File: config.mk
export PLATFORM = ihp-sg13g2
export DESIGN_NAME = alu_arbiter
export DESIGN_NICKNAME = d
export VERILOG_FILES = /design/src/rtl/alu_arbiter_pkg.sv /design/src/rtl/alu_arbiter_alu.sv /design/src/rtl/alu_arbiter.sv
export SDC_FILE = /design/constraint.sdc
export NUM_CORES = 1
export LEC_CHECK = 0
export BUFFER_PORTS_ARGS = -buffer_cell sg13g2_buf_2
export CELL_PAD_IN_SITES_DETAIL_PLACEMENT = 1
export CELL_PAD_IN_SITES_GLOBAL_PLACEMENT = 1
export CORE_UTILIZATION = 45
export DETAILED_ROUTE_END_ITERATION = 10
export GPL_TIMING_DRIVEN = 0
export HOLD_SLACK_MARGIN = 0.06
export PLACE_DENSITY_LB_ADDON = 0.1
export SYNTH_ARGS = -nofsm -noshare
export SYNTH_HDL_FRONTEND = slang
export SYNTH_SLANG_ARGS = --single-unit
File: constraint.sdc
create_clock -name i_clk -period 2.3 [get_ports i_clk]
set_input_delay 0.46 -clock i_clk [delete_from_list [all_inputs] [get_ports i_clk]]
set_output_delay 0.46 -clock i_clk [all_outputs]
set_load 0.005 [all_outputs]
File: src/rtl/alu_arbiter_pkg.sv
// Shared types for the two-requester ALU arbiter: opcodes and controller states.
package alu_arbiter_pkg;

  typedef enum logic [1:0] {
    OP_SUB = 2'b00,
    OP_CMP = 2'b01,
    OP_SHL = 2'b10,
    OP_CHG = 2'b11
  } op_t;

  typedef enum logic [1:0] {
    ST_IDLE = 2'b00,
    ST_EXEC = 2'b01,
    ST_DONE = 2'b10
  } state_t;

  localparam logic [7:0] ERR_CNT_MAX = 8'hFF;

endpackage

File: src/rtl/alu_arbiter_alu.sv
// Shared combinational ALU: subtract, compare, left shift and single-bit toggle,
// with overflow, range-error, even-parity and single-zero-bit flags on the result.
module alu_arbiter_alu
  import alu_arbiter_pkg::*;
#(
  parameter int BITS = 8
) (
  input  op_t             op,
  input  logic [BITS-1:0] a,
  input  logic [BITS-1:0] b,
  output logic [BITS-1:0] out,
  output logic            ovf,
  output logic            err,
  output logic            even,
  output logic            single
);

  localparam int SW = $clog2(BITS);

  logic            b_oor;
  logic [SW-1:0]   sh;
  logic [2*BITS-1:0] wide;
  logic [BITS-1:0] one;

  assign b_oor = (32'(b) >= 32'(BITS));
  assign sh    = b[SW-1:0];
  assign wide  = {{BITS{1'b0}}, a} << sh;
  assign one   = {{(BITS-1){1'b0}}, 1'b1};

  always_comb begin
    out = '0;
    ovf = 1'b0;
    err = 1'b0;
    unique case (op)
      OP_SUB: begin
        out = a - b;
        ovf = (a[BITS-1] ^ b[BITS-1]) & (out[BITS-1] ^ a[BITS-1]);
      end
      OP_CMP: begin
        if (a == b)     out = '0;
        else if (a > b) out = one;
        else            out = '1;
      end
      OP_SHL: begin
        // Shift amounts past the word width are rejected rather than wrapped.
        if (b_oor) err = 1'b1;
        else begin
          out = wide[BITS-1:0];
          ovf = |wide[2*BITS-1:BITS];
        end
      end
      OP_CHG: begin
        if (b_oor) err = 1'b1;
        else       out = a ^ (one << sh);
      end
      default: out = '0;
    endcase
  end

  // "single" marks a result with exactly one cleared bit.
  assign even   = ~^out;
  assign single = $onehot(~out);

endmodule

File: src/rtl/alu_arbiter.sv
// Two-requester round-robin front end for one shared ALU; one operation in flight,
// result held until the consumer takes it.
module alu_arbiter
  import alu_arbiter_pkg::*;
#(
  parameter int BITS = 8
) (
  input  logic                 i_clk,
  input  logic                 i_rst,
  input  logic [1:0]           i_valid,
  input  logic [1:0][1:0]      i_op,
  input  logic [1:0][BITS-1:0] i_a,
  input  logic [1:0][BITS-1:0] i_b,
  output logic [1:0]           o_ready,
  output logic                 o_res_valid,
  output logic                 o_res_id,
  output logic [BITS-1:0]      o_res_out,
  output logic                 o_res_ovf,
  output logic                 o_res_err,
  output logic                 o_res_even,
  output logic                 o_res_single,
  input  logic                 i_res_ready,
  output logic [7:0]           o_err_cnt,
  output state_t               o_dbg_state
);

  // Handshake: a request moves on the edge where i_valid[r] && o_ready[r]; a result
  // moves on the edge where o_res_valid && i_res_ready. o_ready never depends on
  // o_ready, and o_res_* stay frozen while o_res_valid waits for i_res_ready.

  state_t          state;
  logic            rr_pref;
  op_t             cap_op;
  logic [BITS-1:0] cap_a;
  logic [BITS-1:0] cap_b;
  logic            cap_id;

  logic            grant_id;
  logic            xfer;

  logic [BITS-1:0] alu_out;
  logic            alu_ovf;
  logic            alu_err;
  logic            alu_even;
  logic            alu_single;

  always_comb begin
    o_ready = 2'b00;
    if (!i_rst && state == ST_IDLE) begin
      unique case (i_valid)
        2'b01:   o_ready = 2'b01;
        2'b10:   o_ready = 2'b10;
        2'b11:   o_ready = rr_pref ? 2'b10 : 2'b01;
        default: o_ready = 2'b00;
      endcase
    end
  end

  assign grant_id    = o_ready[1];
  assign xfer        = |o_ready;
  assign o_dbg_state = state;

  alu_arbiter_alu #(.BITS(BITS)) u_alu (
    .op     (cap_op),
    .a      (cap_a),
    .b      (cap_b),
    .out    (alu_out),
    .ovf    (alu_ovf),
    .err    (alu_err),
    .even   (alu_even),
    .single (alu_single)
  );

  always_ff @(posedge i_clk) begin
    if (i_rst) begin
      state        <= ST_IDLE;
      rr_pref      <= 1'b0;
      cap_op       <= OP_SUB;
      cap_a        <= '0;
      cap_b        <= '0;
      cap_id       <= 1'b0;
      o_res_valid  <= 1'b0;
      o_res_id     <= 1'b0;
      o_res_out    <= '0;
      o_res_ovf    <= 1'b0;
      o_res_err    <= 1'b0;
      o_res_even   <= 1'b0;
      o_res_single <= 1'b0;
      o_err_cnt    <= '0;
    end else begin
      unique case (state)
        ST_IDLE: begin
          if (xfer) begin
            cap_op  <= op_t'(i_op[grant_id]);
            cap_a   <= i_a[grant_id];
            cap_b   <= i_b[grant_id];
            cap_id  <= grant_id;
            // The loser of this grant wins the next tie.
            rr_pref <= ~grant_id;
            state   <= ST_EXEC;
          end
        end
        ST_EXEC: begin
          o_res_out    <= alu_out;
          o_res_ovf    <= alu_ovf;
          o_res_err    <= alu_err;
          o_res_even   <= alu_even;
          o_res_single <= alu_single;
          o_res_id     <= cap_id;
          o_res_valid  <= 1'b1;
          state        <= ST_DONE;
        end
        ST_DONE: begin
          if (i_res_ready) begin
            o_res_valid <= 1'b0;
            if (o_res_err && o_err_cnt != ERR_CNT_MAX) o_err_cnt <= o_err_cnt + 8'd1;
            state <= ST_IDLE;
          end
        end
        default: state <= ST_IDLE;
      endcase
    end
  end

endmodule

Word level (Yosys, flattened, before mapping)
Cells that the tools add are included.

storage, ports and cells
  output and inout port bits = 26
  bits of input ports = 41
  word-level logic and storage cells = 84
  register bits = 44

cells by class
  mux-type cells = 23
  reduce and logical (&&, ||, !) cells = 14
  $lt $le $gt $ge = 3
  equality and inequality tests = 13
  shift operators = 2
  bitwise operators = 6
  add/subtract/negate cells = 9

operators by type and width
  operator                                                                number
  8-bit 2-to-1 mux                                                        8
  8-bit one-hot mux with 4 select lines                                   1
  8-bit by 3-bit left shift with 16-bit output                            1
  4-bit adder                                                             3
  2-bit 2-to-1 mux                                                        6
  2-bit one-hot mux with 3 select lines                                   2
  2-bit == test (second input constant)                                   5
  1-bit by 1-bit adder with 2-bit output                                  4
  8-bit by 1-bit adder with 8-bit output (second input constant)          1
  8-bit == test                                                           1
  8-bit by 4-bit >= comparator with 1-bit output (second input constant)  1
  8-bit greater-than comparator                                           1
  8-bit != test (second input constant)                                   1
  8-bit NOT                                                               1
  8-bit OR reduction                                                      1
  8-bit XNOR reduction                                                    1
  1-bit by 3-bit left shift with 8-bit output (first input constant)      1
  8-bit subtractor                                                        1
  8-bit XOR                                                               1
  2-bit by 1-bit == test with 1-bit output (second input constant)        3
  2-bit AND reduction                                                     3
  4-bit by 1-bit == test with 1-bit output (second input constant)        1
  2-bit logical NOT                                                       2
  1-bit 2-to-1 mux                                                        4
  other kinds (11)                                                        16

Logic depth before layout (Yosys ltp)
Gate-level depths: netlist (run 1).

  depth after elaboration = 9
  mapped depth = 13
  mapped depth without buffers = 10

Hierarchy
From an unflattened synthesis (run 1), not the netlist that was laid out.

second synthesis, totals
  cell total of the unflattened synthesis = 447
  area, all modules = 6232.2 um^2

by module, submodules not included
  module           seq. area each (um^2)  cells an instance  area an instance (um^2)  times used
  alu_arbiter      2155.5                 229                3873.7                   1
  alu_arbiter_alu  0.0                    218                2358.5                   1

Worst setup path before layout (run 1)
No wires, ideal clock.

  path type = reg-to-reg
  from = register cap_a[1]
  to = register o_res_even
  data arrival time = 1.696 ns
  slack = 0.475 ns
  period minus slack after synthesis = 1.825 ns
  path buffers = 2
  cell stages (with the launch flop) = 13
  data required time = 2.171 ns
  library setup time = 0.129 ns
  cells stage by stage = dfrbpq_1 > buf_8 > nand2b_2 > a221oi_1 > or2_1 > buf_8 > a21oi_2 > a221oi_1 > xor2_1 > a221oi_1 > xnor2_1 > xnor2_1 > a21oi_1

between the ends
  word-level cells in the longest chain between the ends = 5
  elaborated cells between the ends (all ways) = 11
  those cells by class = add/sub: 1; order compare: 1; eq/ne: 1; shift: 1; mux: 5; bitwise: 1; reduce/logical: 1

ends and longest elaborated chain
  what                                     line                   RTL
  start: declaration                       alu_arbiter.sv:34      logic [BITS-1:0] cap_a;
  start signal: assignment                 alu_arbiter.sv:95      cap_a <= i_a[grant_id];
  8-bit greater-than comparator            alu_arbiter_alu.sv:41  else if (a > b) out = one;
  8-bit 2-to-1 mux                         alu_arbiter_alu.sv:41
  8-bit 2-to-1 mux                         alu_arbiter_alu.sv:40  if (a == b) out = '0;
  8-bit one-hot mux with 4 select lines *  alu_arbiter_alu.sv:34  unique case (op)
  8-bit XNOR reduction *                   alu_arbiter_alu.sv:61  assign even = ~^out;
  end signal: assignment                   alu_arbiter.sv:107     o_res_even <= alu_even;
  end: declaration                         alu_arbiter.sv:20      output logic o_res_even,

Every way passes the cells marked *; elsewhere a longest branch is shown, timed or not.
A chain may end at the register's enable or synchronous reset.

Worst setup path after layout (run 1)
  from = register cap_a[0]
  to = register o_res_even

The elaborated chain is that of the path after synthesis.

==> results of run 1 <==
==> power by group through the flow <==
stage | sequential [mW] | clock, mW | combinational (mW)
after floorplan | 1.13 | 0 | 0.510
final | 1.12 | 0.334 | 0.734
after CTS | 1.12 | 0.350 | 0.704
after detailed placement | 1.14 | 0 | 0.700
after global routing | 1.12 | 0.381 | 0.802
after global placement | 1.13 | 0 | 0.656
==> per-layer routing <==
layer,vias to the layer above,part of all wire,routed length [microns],GRT usage
Metal4,2,0.035,562,0
Metal2,1595,0.52,8241,0.2447
Metal1,1797,-,-,-
Metal3,85,0.45,7102,0.1451
Metal5,-,0.00050,8,0
==> Yosys cell counts (7+ instances only) <==
library cell and count:
xor2_1 14, nand2_1 39, dfrbpq_1 44, nor3_1 13
o21ai_1 27, nor2_1 43, buf_1 32, nand3_1 9
nor2b_1 11, a22oi_1 24, mux2_1 8, a21oi_1 44
and2_1 7, inv_1 11, a221oi_1 11, nand2b_1 14
xnor2_1 24
==> metrics by stage <==
stage	instances	setup TNS (ns)	setup WS [ns]	util
2_1_floorplan	472	0	0.4753	-
3_3_place_gp	538	0	0.1863	0.5331
3_5_place_dp	566	-0.07121	-0.04639	0.5485
4_1_cts	580	0	0.03841	0.5607
5_1_grt	587	-0.01060	-0.01060	0.5685
6_report	587	0	0.09509	0.5685
==> final timing paths <==
kind	from	cells after the start	end	slack, ns
setup / recovery	cap_a[0]	13	o_res_even	0.1
hold / removal	o_res_out[1]	2	o_res_out[1]	0.31
setup reg to reg	cap_a[0]	13	o_res_even	0.1
hold reg to reg	o_res_out[1]	2	o_res_out[1]	0.31
==> cell families after synthesis <==
group / share of synthesized area
simple gates: 0.2319
buf+inv: 0.07958
compound gates: 0.1893
other cells: 0.001188
flops: 0.3528
xor+xnor: 0.09027
mux: 0.05494
==> worst max-delay path, stage by stage, from the launching register on <==
cell      delay (ns)
dfrbpq_1        0.19
buf_8           0.08
buf_2           0.13
nand2b_2        0.17
a221oi_1        0.23
or2_1           0.16
buf_8           0.08
a21oi_2         0.07
a221oi_1        0.28
xor2_1          0.16
a221oi_1        0.22
xnor2_1         0.15
xnor2_1         0.11
a21oi_1         0.07
==> flip-flops by register name, indices dropped and copies added, names as in the netlist <==
name and count:
rr_pref 1, cap_a 8, cap_id 1, o_res_even 1, o_res_single 1, o_res_id 1
o_res_valid 1, o_err_cnt 8, cap_b 8, cap_op 2, o_res_out 8, o_dbg_state 2
o_res_err 1, o_res_ovf 1
==> layout make-up <==
| type | count | share of cell area |
|---|---|---|
| Buffer | 44 | 0.05597 |
| Clock buffer | 9 | 0.01745 |
| Clock inverter | 4 | 0.002908 |
| Inverter | 12 | 0.009450 |
| Multi-Input combinational cell | 328 | 0.4647 |
| Sequential cell | 44 | 0.2879 |
| Tie cell | 44 | 0.04265 |
| Timing Repair Buffer | 102 | 0.1190 |
==> timing repair <==
item,in CTS,in global routing
gates resized for setup,0,17
setup buffers,1,7
pin swaps,1,4
endpoints found under the setup margin,2,2
==> summary.txt, run 1 <==
Outcome
  • Status: finished, final reports clean

Cells and area
  • Multi-input gate area: 3480 sq um
  • Cell area after layout: 7488 sq um
  • Fillers: 972
  • Commonest non-fill, non-tap cell in the layout: buf_2
  • Sequential cell area: 2156 sq um
  • Most frequent cells in the layout: buf_2 (85), buf_1 (54), a21oi_1 (44), dfrbpq_1 (44), tiehi (44)
  • Area Overhead vs Synth: 22.54%
  • Share of cells above drive strength 1: 0.1874
  • Nets: 626
  • N_diodes: 0

Pwr
  • Sequential power share: 0.512
  • Comb power frac: 0.335
  • Design Power: 2.188 mW
  • Internal power: 1.587 mW
  • Sw frac: 0.2746
  • Lkg Pwr: 327.6 nW
  • Psw: 0.6009 mW
  • Clk pwr share: 0.153
  • VDD IR-drop max: 3.598 mV
  • Pwr Density: 292.3 nW/um^2

Clocking
  • Clock Sinks: 44
  • Hold_buf cts: 0
  • CTS tree: done
  • H-Tree Depth: 3
  • CTS max path bufs: 2
  • TritonCTS buffer count: 9
  • Worst-path clk slew: 0.05 ns
  • Worst-skew pair later-pin latency: 0.23 ns
  • Clock root cell: buf_4

Timing
  • Tmin final: 2.205 ns
  • F_max: 453.5 MHz
  • Endpoints failing setup: 0
  • Tightest Pin Transition: 0.2862 ns
  • Hold slack: 0.3101 ns
  • Pins over their fanout limit: 0
  • Fin. max-slew vios: 0
  • Slew HR: 0.8858
  • Crit share post-route: 0.9587
  • Endpoints failing hold: 0
  • Setup Skew: 0.005453 ns

Synthesis
  • Post-synth cell types: 33
  • Mapped Area: 6111 sq um
  • Ys flop type: dfrbpq_1
  • Yosys top cell area share: 0.3528
  • Largest cells by area after synthesis: dfrbpq_1 (35%), a21oi_1 (6.5%), xnor2_1 (5.7%)
  • Post-synth top area cell: dfrbpq_1
  • Mapped Cells: 429
  • Synthesized flop and latch total: 44
  • Yosys warns: 1
  • Post-synthesis sequential area ratio: 0.3528
  • Mean Syn Cell Area: 14.24 sq um

Drt
  • Iteration-0 DRC count of the detailed router: 250
  • Routed wire length: 15910 microns
  • First-pass DRT Iterations: 4
  • Post-route DRC: 0
  • Vias: 3479
  • Antenna Violating Nets Remaining: 0
  • DR vias/cell: 5.927
  • WL/cell: 27.11 microns

Worst setup path
  • Setup Crit Path Kind: flop to flop
  • WP data required: 2.41 ns
  • Arrival @ worst endpoint: 2.32 ns
  • Critical Path End Type: flop
  • Critical path launch point type: flop
  • Critical Path Fanout Max: 8

Placement
  • Buffers on Ports: 66
  • Routability cong.: 0.5226
  • DP Wirelength: 13080 microns
  • Cell Area, Placed: 7225 sq um

Worst hold path
  • Hold Path Class: flop to flop

Global route
  • Initial antenna violation count: 0
  • Vias in the first global route: 3591
  • Total grt overflow: 0
  • Gr usage total: 0.09441
  • First-pass GRT wire length: 24870 microns
  • Largest net degree at the start of global routing: 9

Floorplanning
  • Starting Density: 0.4639
  • TAP cells: 0
  • Core region area: 13170 sq um
  • DIE WIDTH: 151.5 microns
  • Die ar.: 22960 sq um
  • Cell Rows: 30
  • Die H: 151.5 microns
  • I/O Pins: 67

Run
  • Max cap viols: 0
(Power assumes the default switching activity.)
==> run 2: changes to the inputs <==
--- a/config.mk
+++ b/config.mk
@@ -8,10 +8,12 @@
 export BUFFER_PORTS_ARGS = -buffer_cell sg13g2_buf_2
 export CELL_PAD_IN_SITES_DETAIL_PLACEMENT = 1
 export CELL_PAD_IN_SITES_GLOBAL_PLACEMENT = 1
+export CORE_MARGIN = 22
 export CORE_UTILIZATION = 45
 export DETAILED_ROUTE_END_ITERATION = 10
 export GPL_TIMING_DRIVEN = 0
 export HOLD_SLACK_MARGIN = 0.06
+export MAX_ROUTING_LAYER = Metal4
 export PLACE_DENSITY_LB_ADDON = 0.1
 export SYNTH_ARGS = -nofsm -noshare
 export SYNTH_HDL_FRONTEND = slang
==> run 2 against run 1 <==
  * Worst setup slack better by 0.054 ns
  * Highest routed layer is now Metal4
  * Global-route usage increased by 2.6 points
  * Core utilization rose by 0.055 points
  * Critical path type unchanged
  * Count of clock-buffer cells in the layout did not move
==> summary.txt, run 2 (synthesis results as in run 1) <==
Cells and area
  • Most frequent cells in the layout: buf_2 (81), buf_1 (62), a21oi_1 (44), dfrbpq_1 (44), tiehi (44) (was buf_2 (85), buf_1 (54), a21oi_1 (44), dfrbpq_1 (44), tiehi (44))
  • Share of cells above drive strength 1: 0.1780 (was 0.1874)
  • Cell area after layout: 7495 sq um (was 7488 sq um)
  • N_diodes: 0 (unchanged)
  • Fillers: 982 (was 972)
  • Nets: 629 (was 626)
  • Area Overhead vs Synth: 22.65% (was 22.54%)
  • Commonest non-fill, non-tap cell in the layout: buf_2 (unchanged)
  • Post-Layout Cell Count: 590 (was 587)

Placement
  • DP Wirelength: 13270 microns (was 13080 microns)
  • Buffers on Ports: 66 (unchanged)
  • Number of instances in the placed design: 566 (unchanged)
  • Routability cong.: 0.6728 (was 0.5226)
  • Cell Area, Placed: 7225 sq um (unchanged)

Pwr
  • Comb power frac: 0.336 (was 0.335)
  • Pwr Density: 293.1 nW/um^2 (was 292.3 nW/um^2)
  • Psw: 0.6066 mW (was 0.6009 mW)
  • Lkg Pwr: 324.1 nW (was 327.6 nW)
  • Clk pwr share: 0.154 (was 0.153)
  • VDD IR-drop max: 4.088 mV (was 3.598 mV)
  • Internal power: 1.590 mW (was 1.587 mW)
  • Sw frac: 0.2761 (was 0.2746)
  • Sequential power share: 0.510 (was 0.512)

Floorplanning
  • DIE WIDTH: 160.5 microns (was 151.5 microns)
  • I/O Pins: 67 (unchanged)
  • Die H: 160.5 microns (was 151.5 microns)
  • Starting Density: 0.4639 (unchanged)
  • Cell Rows: 30 (unchanged)
  • TAP cells: 0 (unchanged)
  • Core region area: 13170 sq um (unchanged)
  • Die ar.: 25770 sq um (was 22960 sq um)

Global route
  • Vias in the first global route: 3754 (was 3591)
  • First-pass GRT wire length: 25310 microns (was 24870 microns)
  • Gr usage total: 0.1201 (was 0.09441)
  • Largest net degree at the start of global routing: 9 (unchanged)
  • Routing usage on Metal2: 0.2196 (was 0.2447)
  • Initial antenna violation count: 0 (unchanged)
  • Total grt overflow: 0 (unchanged)
  • Metal3 Usage GRT: 0.1358 (was 0.1451)
  • Busiest grt layer: Metal2 (unchanged)
  • GRT Metal4 Usage: 0 (unchanged)

Outcome
  • Status: finished, final reports clean (unchanged)

Clocking
  • TritonCTS buffer count: 9 (unchanged)
  • H-Tree Depth: 3 (unchanged)
  • CTS tree: done (unchanged)
  • Clock Sinks: 44 (unchanged)
  • Worst-skew pair later-pin latency: 0.24 ns (was 0.23 ns)
  • Worst-path clk slew: 0.05 ns (about the same)
  • CTS max path bufs: 2 (unchanged)
  • Clock root cell: buf_4 (unchanged)

Drt
  • Vias: 3521 (was 3479)
  • WL/cell: 27.81 microns (was 27.11 microns)
  • Metal3 WL: 7221 microns (was 7102 microns)
  • DR vias/cell: 5.968 (was 5.927)
  • First-pass DRT Iterations: 4 (unchanged)
  • Post-route DRC: 0 (unchanged)
  • Routed wire length: 16410 microns (was 15910 microns)
  • WL Metal2: 8450 microns (was 8241 microns)
  • Metal4 wire len: 738 microns (was 562 microns)
  • Antenna Violating Nets Remaining: 0 (unchanged)
  • Iteration-0 DRC count of the detailed router: 246 (was 250)

Timing
  • Endpoints failing setup: 0 (unchanged)
  • F_max: 464.8 MHz (was 453.5 MHz)
  • Pins over their fanout limit: 0 (unchanged)
  • Tmin final: 2.151 ns (was 2.205 ns)
  • Crit share post-route: 0.9353 (was 0.9587)
  • Fin. max-slew vios: 0 (unchanged)
  • RSZ-0062 raised after global routing: no
  • Setup Skew: 0.01047 ns (was 0.005453 ns)
  • Slew HR: 0.8837 (was 0.8858)
  • Tightest Pin Transition: 0.2916 ns (was 0.2862 ns)
  • Endpoints failing hold: 0 (unchanged)

Worst setup path
  • R2R Path Start: cap_a[5] (was cap_a[0])
  • Critical Path End Type: flop (unchanged)
  • Slowest CP cell: or4_1 (was a221oi_1)
  • Reg2reg setup slack: 0.15 ns (was 0.1 ns)
  • Top delay family on crit path: XOR/XNOR gates (was compound AO/OA/AOI/OAI gates)
  • WP data required: 2.42 ns (was 2.41 ns)
  • Crit path largest cell delay: 0.26 ns (was 0.28 ns)
  • WP buf/inv: 3 (unchanged)
  • Critical path launch point type: flop (unchanged)
  • Setup Crit Path Kind: flop to flop (unchanged)
  • Arrival @ worst endpoint: 2.27 ns (was 2.32 ns)
  • Crit-path cells: buf_2, buf_1, xor2_1, or4_1, a21o_1, a221oi_1, buf_1, xor2_1, xnor2_1, xnor2_1, xnor2_1, a21oi_1 (was buf_8, buf_2, nand2b_2, a221oi_1, or2_1, buf_8, a21oi_2, a221oi_1, xor2_1, a221oi_1, xnor2_1, xnor2_1, a21oi_1)
  • Most frequent CP cell: xnor2_1 (was a221oi_1)
  • Critical Path Fanout Max: 8 (unchanged)
  • Reg2Reg Depth: 12 (was 13)
  • R2R Path End: o_res_even (unchanged)

Worst hold path
  • Hold Path Cell Cnt: 2 (unchanged)
  • Hold Path Class: flop to flop (unchanged)
  • Worst Hold Launch: o_res_out[6] (was o_res_out[1])
  • Hold endpoint: o_res_out[6] (was o_res_out[1])

Run
  • Max cap viols: 0 (unchanged)
run 2: cell count changes in the layout (fill, tap and decap cells not counted):
cell / before / now
buf_1: 54 / 62
buf_2: 85 / 81
buf_4: 11 / 10
inv_2: 0 / 1
inv_4: 1 / 0
nand2_1: 38 / 39
nand2_2: 1 / 0
nor3_1: 13 / 12
nor3_2: 0 / 1
run 2: worst max path at each step:
stage / from / end / slack, ns / depth (start not counted)
6_report: cap_a[5] / o_res_even / 0.15 / 12
5_1_grt: cap_a[0] / o_res_even / 0.006 / 14
4_1_cts: cap_b[1] / o_res_even / 0.04 / 14
3_5_place_dp: cap_a[0] / o_res_even / -0.10 / 13
3_3_place_gp: cap_a[0] / o_res_even / 0.18 / 12
2_1_floorplan: cap_a[1] / o_res_even / 0.48 / 12
run 2: timing repair:
item | 4_1_cts | 5_1_grt
hold buffers | 0 | 0
gates resized for setup | 0 | 11
pin swaps | 2 | 5
setup buffers | 3 | 8
endpoints found under the setup margin | 2 | 3
run 2: power groups by stage:
stage	clock (mW)	combinational (mW)	sequential [mW]
2_1_floorplan	0	0.510	1.13
3_3_place_gp	0	0.657	1.13
3_5_place_dp	0	0.698	1.13
4_1_cts	0.350	0.710	1.12
5_1_grt	0.379	0.808	1.12
6_report	0.338	0.739	1.12
run 2: final cells by class:
cell class / count / area [sq um] / area share
multi-input combinational: 328 / 3484 / 0.4648
clock inverter: 4 / 21.77 / 0.002905
timing repair buffer: 105 / 898.1 / 0.1198
tie: 44 / 319.3 / 0.04260
clock buffer: 9 / 130.6 / 0.01743
buffer: 44 / 419.1 / 0.05592
inverter: 12 / 67.13 / 0.008957
sequential: 44 / 2156 / 0.2876
run 2: per-layer routing:
metal,vias to the layer above,part of all wire
Metal3,130,0.44
Metal2,1595,0.51
Metal1,1796,-
Metal5,-,0
Metal4,0,0.045
run 2: through the flow:
stage | total power, mW | setup TNS (ns) | hold slack, ns | setup slack (ns) | util
2_1_floorplan | 1.641 | 0 | 0.2740 | 0.4753 | -
3_3_place_gp | 1.790 | 0 | 0.2897 | 0.1802 | 0.5331
3_5_place_dp | 1.833 | -0.1637 | 0.3005 | -0.1021 | 0.5485
4_1_cts | 2.180 | 0 | 0.3147 | 0.04334 | 0.5618
5_1_grt | 2.310 | 0 | 0.3260 | 0.006177 | 0.5690
6_report | 2.197 | 0 | 0.3099 | 0.1488 | 0.5690
run 2: worst min-delay path, delay by kind of cell, from the launching register on:
family             cells  cell delay [ns]
DFF                    1             0.19
AOI/OAI and AO/OA      1             0.05
and+or+nand+nor        1             0.04
==> run 3: changes to the inputs <==
--- a/config.mk
+++ b/config.mk
@@ -5,16 +5,18 @@
 export SDC_FILE = /design/constraint.sdc
 export NUM_CORES = 1
 export LEC_CHECK = 0
+export ABC_AREA = 1
 export BUFFER_PORTS_ARGS = -buffer_cell sg13g2_buf_2
 export CELL_PAD_IN_SITES_DETAIL_PLACEMENT = 1
 export CELL_PAD_IN_SITES_GLOBAL_PLACEMENT = 1
 export CORE_MARGIN = 22
-export CORE_UTILIZATION = 45
+export CORE_UTILIZATION = 42
 export DETAILED_ROUTE_END_ITERATION = 10
 export GPL_TIMING_DRIVEN = 0
 export HOLD_SLACK_MARGIN = 0.06
 export MAX_ROUTING_LAYER = Metal4
 export PLACE_DENSITY_LB_ADDON = 0.1
+export SETUP_SLACK_MARGIN = 0.3
 export SYNTH_ARGS = -nofsm -noshare
 export SYNTH_HDL_FRONTEND = slang
 export SYNTH_SLANG_ARGS = --single-unit
==> run 3 against run 2 <==
  * Cell area decreased by 8.1%
  * Fmax increased by 11%
  * Combinational power decreased by 18%
  * Global-route usage decreased by 0.85 points
  * Clock power decreased by 2%
  * Critical path depth increased by 7
  * Core utilization decreased by 1.4 points
  * Via count decreased by 6.4%
  * Cell count increased by 0.51%
  * Die area decreased by 3.8%
  * Register-to-register slack improved by 0.22 ns
  * Critical path type unchanged
  * Highest routed layer unchanged
==> summary.txt, run 3 <==
Timing
  • Pins over their fanout limit: 0 (unchanged)
  • Endpoints failing setup: 0 (unchanged)
  • Slew HR: 0.8930 (was 0.8837)
  • Tmin final: 1.933 ns (was 2.151 ns)
  • Fin. max-slew vios: 0 (unchanged)
  • F_max: 517.3 MHz (was 464.8 MHz)
  • Tightest Pin Transition: 0.2683 ns (was 0.2916 ns)
  • Crit share post-route: 0.8404 (was 0.9353)
  • Setup Skew: 0.007282 ns (was 0.01047 ns)
  • Setup TNS: 0 ns (unchanged)
  • Endpoints failing hold: 0 (unchanged)
  • RSZ-0062 raised after global routing: yes (was no)

Cells and area
  • Multi-input gate area: 2908 sq um (was 3484 sq um)
  • Most frequent cells in the layout: buf_2 (69), nand2_1 (67), buf_1 (51) (was buf_2 (81), buf_1 (62), a21oi_1 (44), dfrbpq_1 (44), tiehi (44))
  • Sequential cell area: 2174 sq um (was 2156 sq um)
  • Cell area after layout: 6891 sq um (was 7495 sq um)
  • Nets: 632 (was 629)
  • Fillers: 982 (unchanged)
  • Commonest non-fill, non-tap cell in the layout: buf_2 (unchanged)
  • Area Overhead vs Synth: 27.49% (was 22.65%)
  • Final Core Density: 0.5549 (was 0.5690)
  • Share of cells above drive strength 1: 0.2277 (was 0.1780)
  • N_diodes: 0 (unchanged)

Drt
  • Iteration-0 DRC count of the detailed router: 189 (was 246)
  • DR vias/cell: 5.558 (was 5.968)
  • Metal3 WL: 6267 microns (was 7221 microns)
  • Routed wire length: 14460 microns (was 16410 microns)
  • WL Metal2: 7754 microns (was 8450 microns)
  • First-pass DRT Iterations: 4 (unchanged)
  • Vias: 3296 (was 3521)
  • Metal4 wire len: 438 microns (was 738 microns)
  • Post-route DRC: 0 (unchanged)
  • WL/cell: 24.39 microns (was 27.81 microns)
  • Antenna Violating Nets Remaining: 0 (unchanged)
  • Top sig layer: Metal4 (unchanged)

Placement
  • DP Wirelength: 11740 microns (was 13270 microns)
  • Buffers on Ports: 65 (was 66)
  • Cell Area, Placed: 6430 sq um (was 7225 sq um)
  • Routability cong.: 0.6853 (was 0.6728)

Pwr
  • Pwr Density: 302.2 nW/um^2 (was 293.1 nW/um^2)
  • VDD IR-drop max: 4.597 mV (was 4.088 mV)
  • Internal power: 1.506 mW (was 1.590 mW)
  • Clk pwr share: 0.158 (was 0.154)
  • Psw: 0.5759 mW (was 0.6066 mW)
  • Lkg Pwr: 303.6 nW (was 324.1 nW)
  • Sequential power share: 0.552 (was 0.510)
  • Sw frac: 0.2765 (was 0.2761)
  • Comb power frac: 0.290 (was 0.336)

Floorplanning
  • Core region area: 12420 sq um (was 13170 sq um)
  • I/O Pins: 67 (unchanged)
  • Die H: 157.4 microns (was 160.5 microns)
  • Cell Rows: 29 (was 30)
  • TAP cells: 0 (unchanged)
  • Die ar.: 24790 sq um (was 25770 sq um)
  • Starting Density: 0.4353 (was 0.4639)
  • DIE WIDTH: 157.4 microns (was 160.5 microns)

Clocking
  • Worst-skew pair later-pin latency: 0.23 ns (was 0.24 ns)
  • TritonCTS buffer count: 9 (unchanged)
  • CTS max path bufs: 2 (unchanged)
  • CTS tree: done (unchanged)
  • Clock Sinks: 44 (unchanged)
  • Clock root cell: buf_4 (unchanged)
  • Worst-path clk slew: 0.05 ns (about the same)
  • Hold_buf cts: 0 (unchanged)
  • H-Tree Depth: 3 (unchanged)

Worst setup path
  • Arrival @ worst endpoint: 2.04 ns (was 2.27 ns)
  • WP data required: 2.41 ns (was 2.42 ns)
  • Critical Path End Type: flop (unchanged)
  • Critical Path Fanout Max: 5 (was 8)
  • Setup Crit Path Kind: flop to flop (unchanged)
  • Reg2Reg Depth: 19 (was 12)
  • Critical path launch point type: flop (unchanged)

Global route
  • First-pass GRT wire length: 22360 microns (was 25310 microns)
  • Initial antenna violation count: 0 (unchanged)
  • Gr usage total: 0.1116 (was 0.1201)
  • Largest net degree at the start of global routing: 9 (unchanged)
  • Vias in the first global route: 3504 (was 3754)
  • Total grt overflow: 0 (unchanged)

Synthesis
  • Post-synth top cells: nand2_1 (72), a21oi_1 (51), nor2_1 (50), dfrbpq_1 (44), inv_1 (44) (was a21oi_1 (44), dfrbpq_1 (44), nor2_1 (43), nand2_1 (39), buf_1 (32))
  • Mean Syn Cell Area: 12.51 sq um (was 14.24 sq um)
  • Post-synth cell types: 27 (was 33)
  • Mapped Area: 5405 sq um (was 6111 sq um)
  • Most common cell in the netlist: nand2_1
  • Post-synthesis sequential area ratio: 0.3989 (was 0.3528)
  • Yosys top cell area share: 0.3989 (was 0.3528)
  • Ys flop type: dfrbpq_1 (unchanged)
  • Post-synth top area cell: dfrbpq_1 (unchanged)
  • Mapped Cells: 432 (was 429)
  • Yosys warns: 1 (unchanged)
  • Synthesized flop and latch total: 44 (unchanged)
  • Largest cells by area after synthesis: dfrbpq_1 (40%), nand2_1 (9.7%), a21oi_1 (8.6%) (was dfrbpq_1 (35%), a21oi_1 (6.5%), xnor2_1 (5.7%))

Run
  • Max cap viols: 0 (unchanged)

Worst hold path
  • Hold Path Class: flop to flop (unchanged)
  • Hold Path Cell Cnt: 2 (unchanged)

Outcome
  • Status: finished, final reports clean (unchanged)
-- run 3: path summary, 6_finish.rpt --
kind	slack, ns	startpoint	endpoint
worst max-delay path	0.37	cap_a[2]	o_res_single
worst min-delay path	0.30	o_res_single	o_res_single
worst max register to register	0.37	cap_a[2]	o_res_single
worst min register to register	0.30	o_res_single	o_res_single
-- run 3: kinds of logic (layout without fill, tap and decap cells) --
| family | Yosys count | in the layout | share of synthesized area |
|---|---|---|---|
| compound gates | 117 | 117 | 0.2107 |
| xor+xnor | 5 | 5 | 0.01343 |
| buf+inv | 68 | 186 | 0.07789 |
| flops | 44 | 44 | 0.3989 |
| other cells | 1 | 44 | 0.001343 |
| simple gates | 197 | 197 | 0.2978 |
-- run 3: cell type report --
type / count / area share
clock buffers: 9 / 0.01896
repair buffers: 105 / 0.1322
tie cells: 44 / 0.04634
inverters: 51 / 0.04397
plain buffers: 17 / 0.01790
clock inverters: 4 / 0.003160
flip-flops and latches: 44 / 0.3154
multi-input cells: 319 / 0.4221
-- run 3: power by group through the flow --
stage / combinational, mW / sequential, mW / clock, mW
6_report: 0.604 / 1.15 / 0.330
3_5_place_dp: 0.538 / 1.16 / 0
4_1_cts: 0.545 / 1.14 / 0.345
3_3_place_gp: 0.505 / 1.16 / 0
2_1_floorplan: 0.375 / 1.15 / 0
5_1_grt: 0.671 / 1.15 / 0.371
-- run 3: critical path: stages, from the launching register on --
cell      delay [ns]
dfrbpq_2        0.24
inv_2           0.05
nand2_2         0.05
nand2_2         0.08
nor2_2          0.08
nor2_2          0.05
nor2_2          0.09
nand2_2         0.06
o21ai_1         0.11
buf_2           0.13
nand3_1         0.12
a21oi_2         0.10
nand3_1         0.15
nand2_2         0.08
nand2b_2        0.06
nand3_1         0.07
nand2_2         0.06
nand2b_2        0.04
nand3_1         0.10
a21oi_1         0.09
-- run 3: through the flow --
step / setup slack [ns] / cells / hold WS [ns] / power (mW)
2_1_floorplan: 0.5885 / 475 / 0.2668 / 1.523
4_1_cts: 0.3065 / 574 / 0.3158 / 2.035
5_1_grt: 0.1852 / 593 / 0.3255 / 2.196
6_report: 0.3670 / 593 / 0.3036 / 2.082
3_5_place_dp: 0.1593 / 557 / 0.2984 / 1.697
3_3_place_gp: 0.1973 / 540 / 0.2917 / 1.662
-- run 3: per-layer routing --
metal,track usage,vias up
Metal3,0.1272,65
Metal1,-,1758
Metal5,-,-
Metal2,0.2026,1473
Metal4,0,0
-- run 3: timing repair --
item,in CTS,in global routing
hold endpoints to repair,0,0
setup buffers,4,19
pin swaps,3,17
resized for setup,1,37
endpoints found under the setup margin,2,2
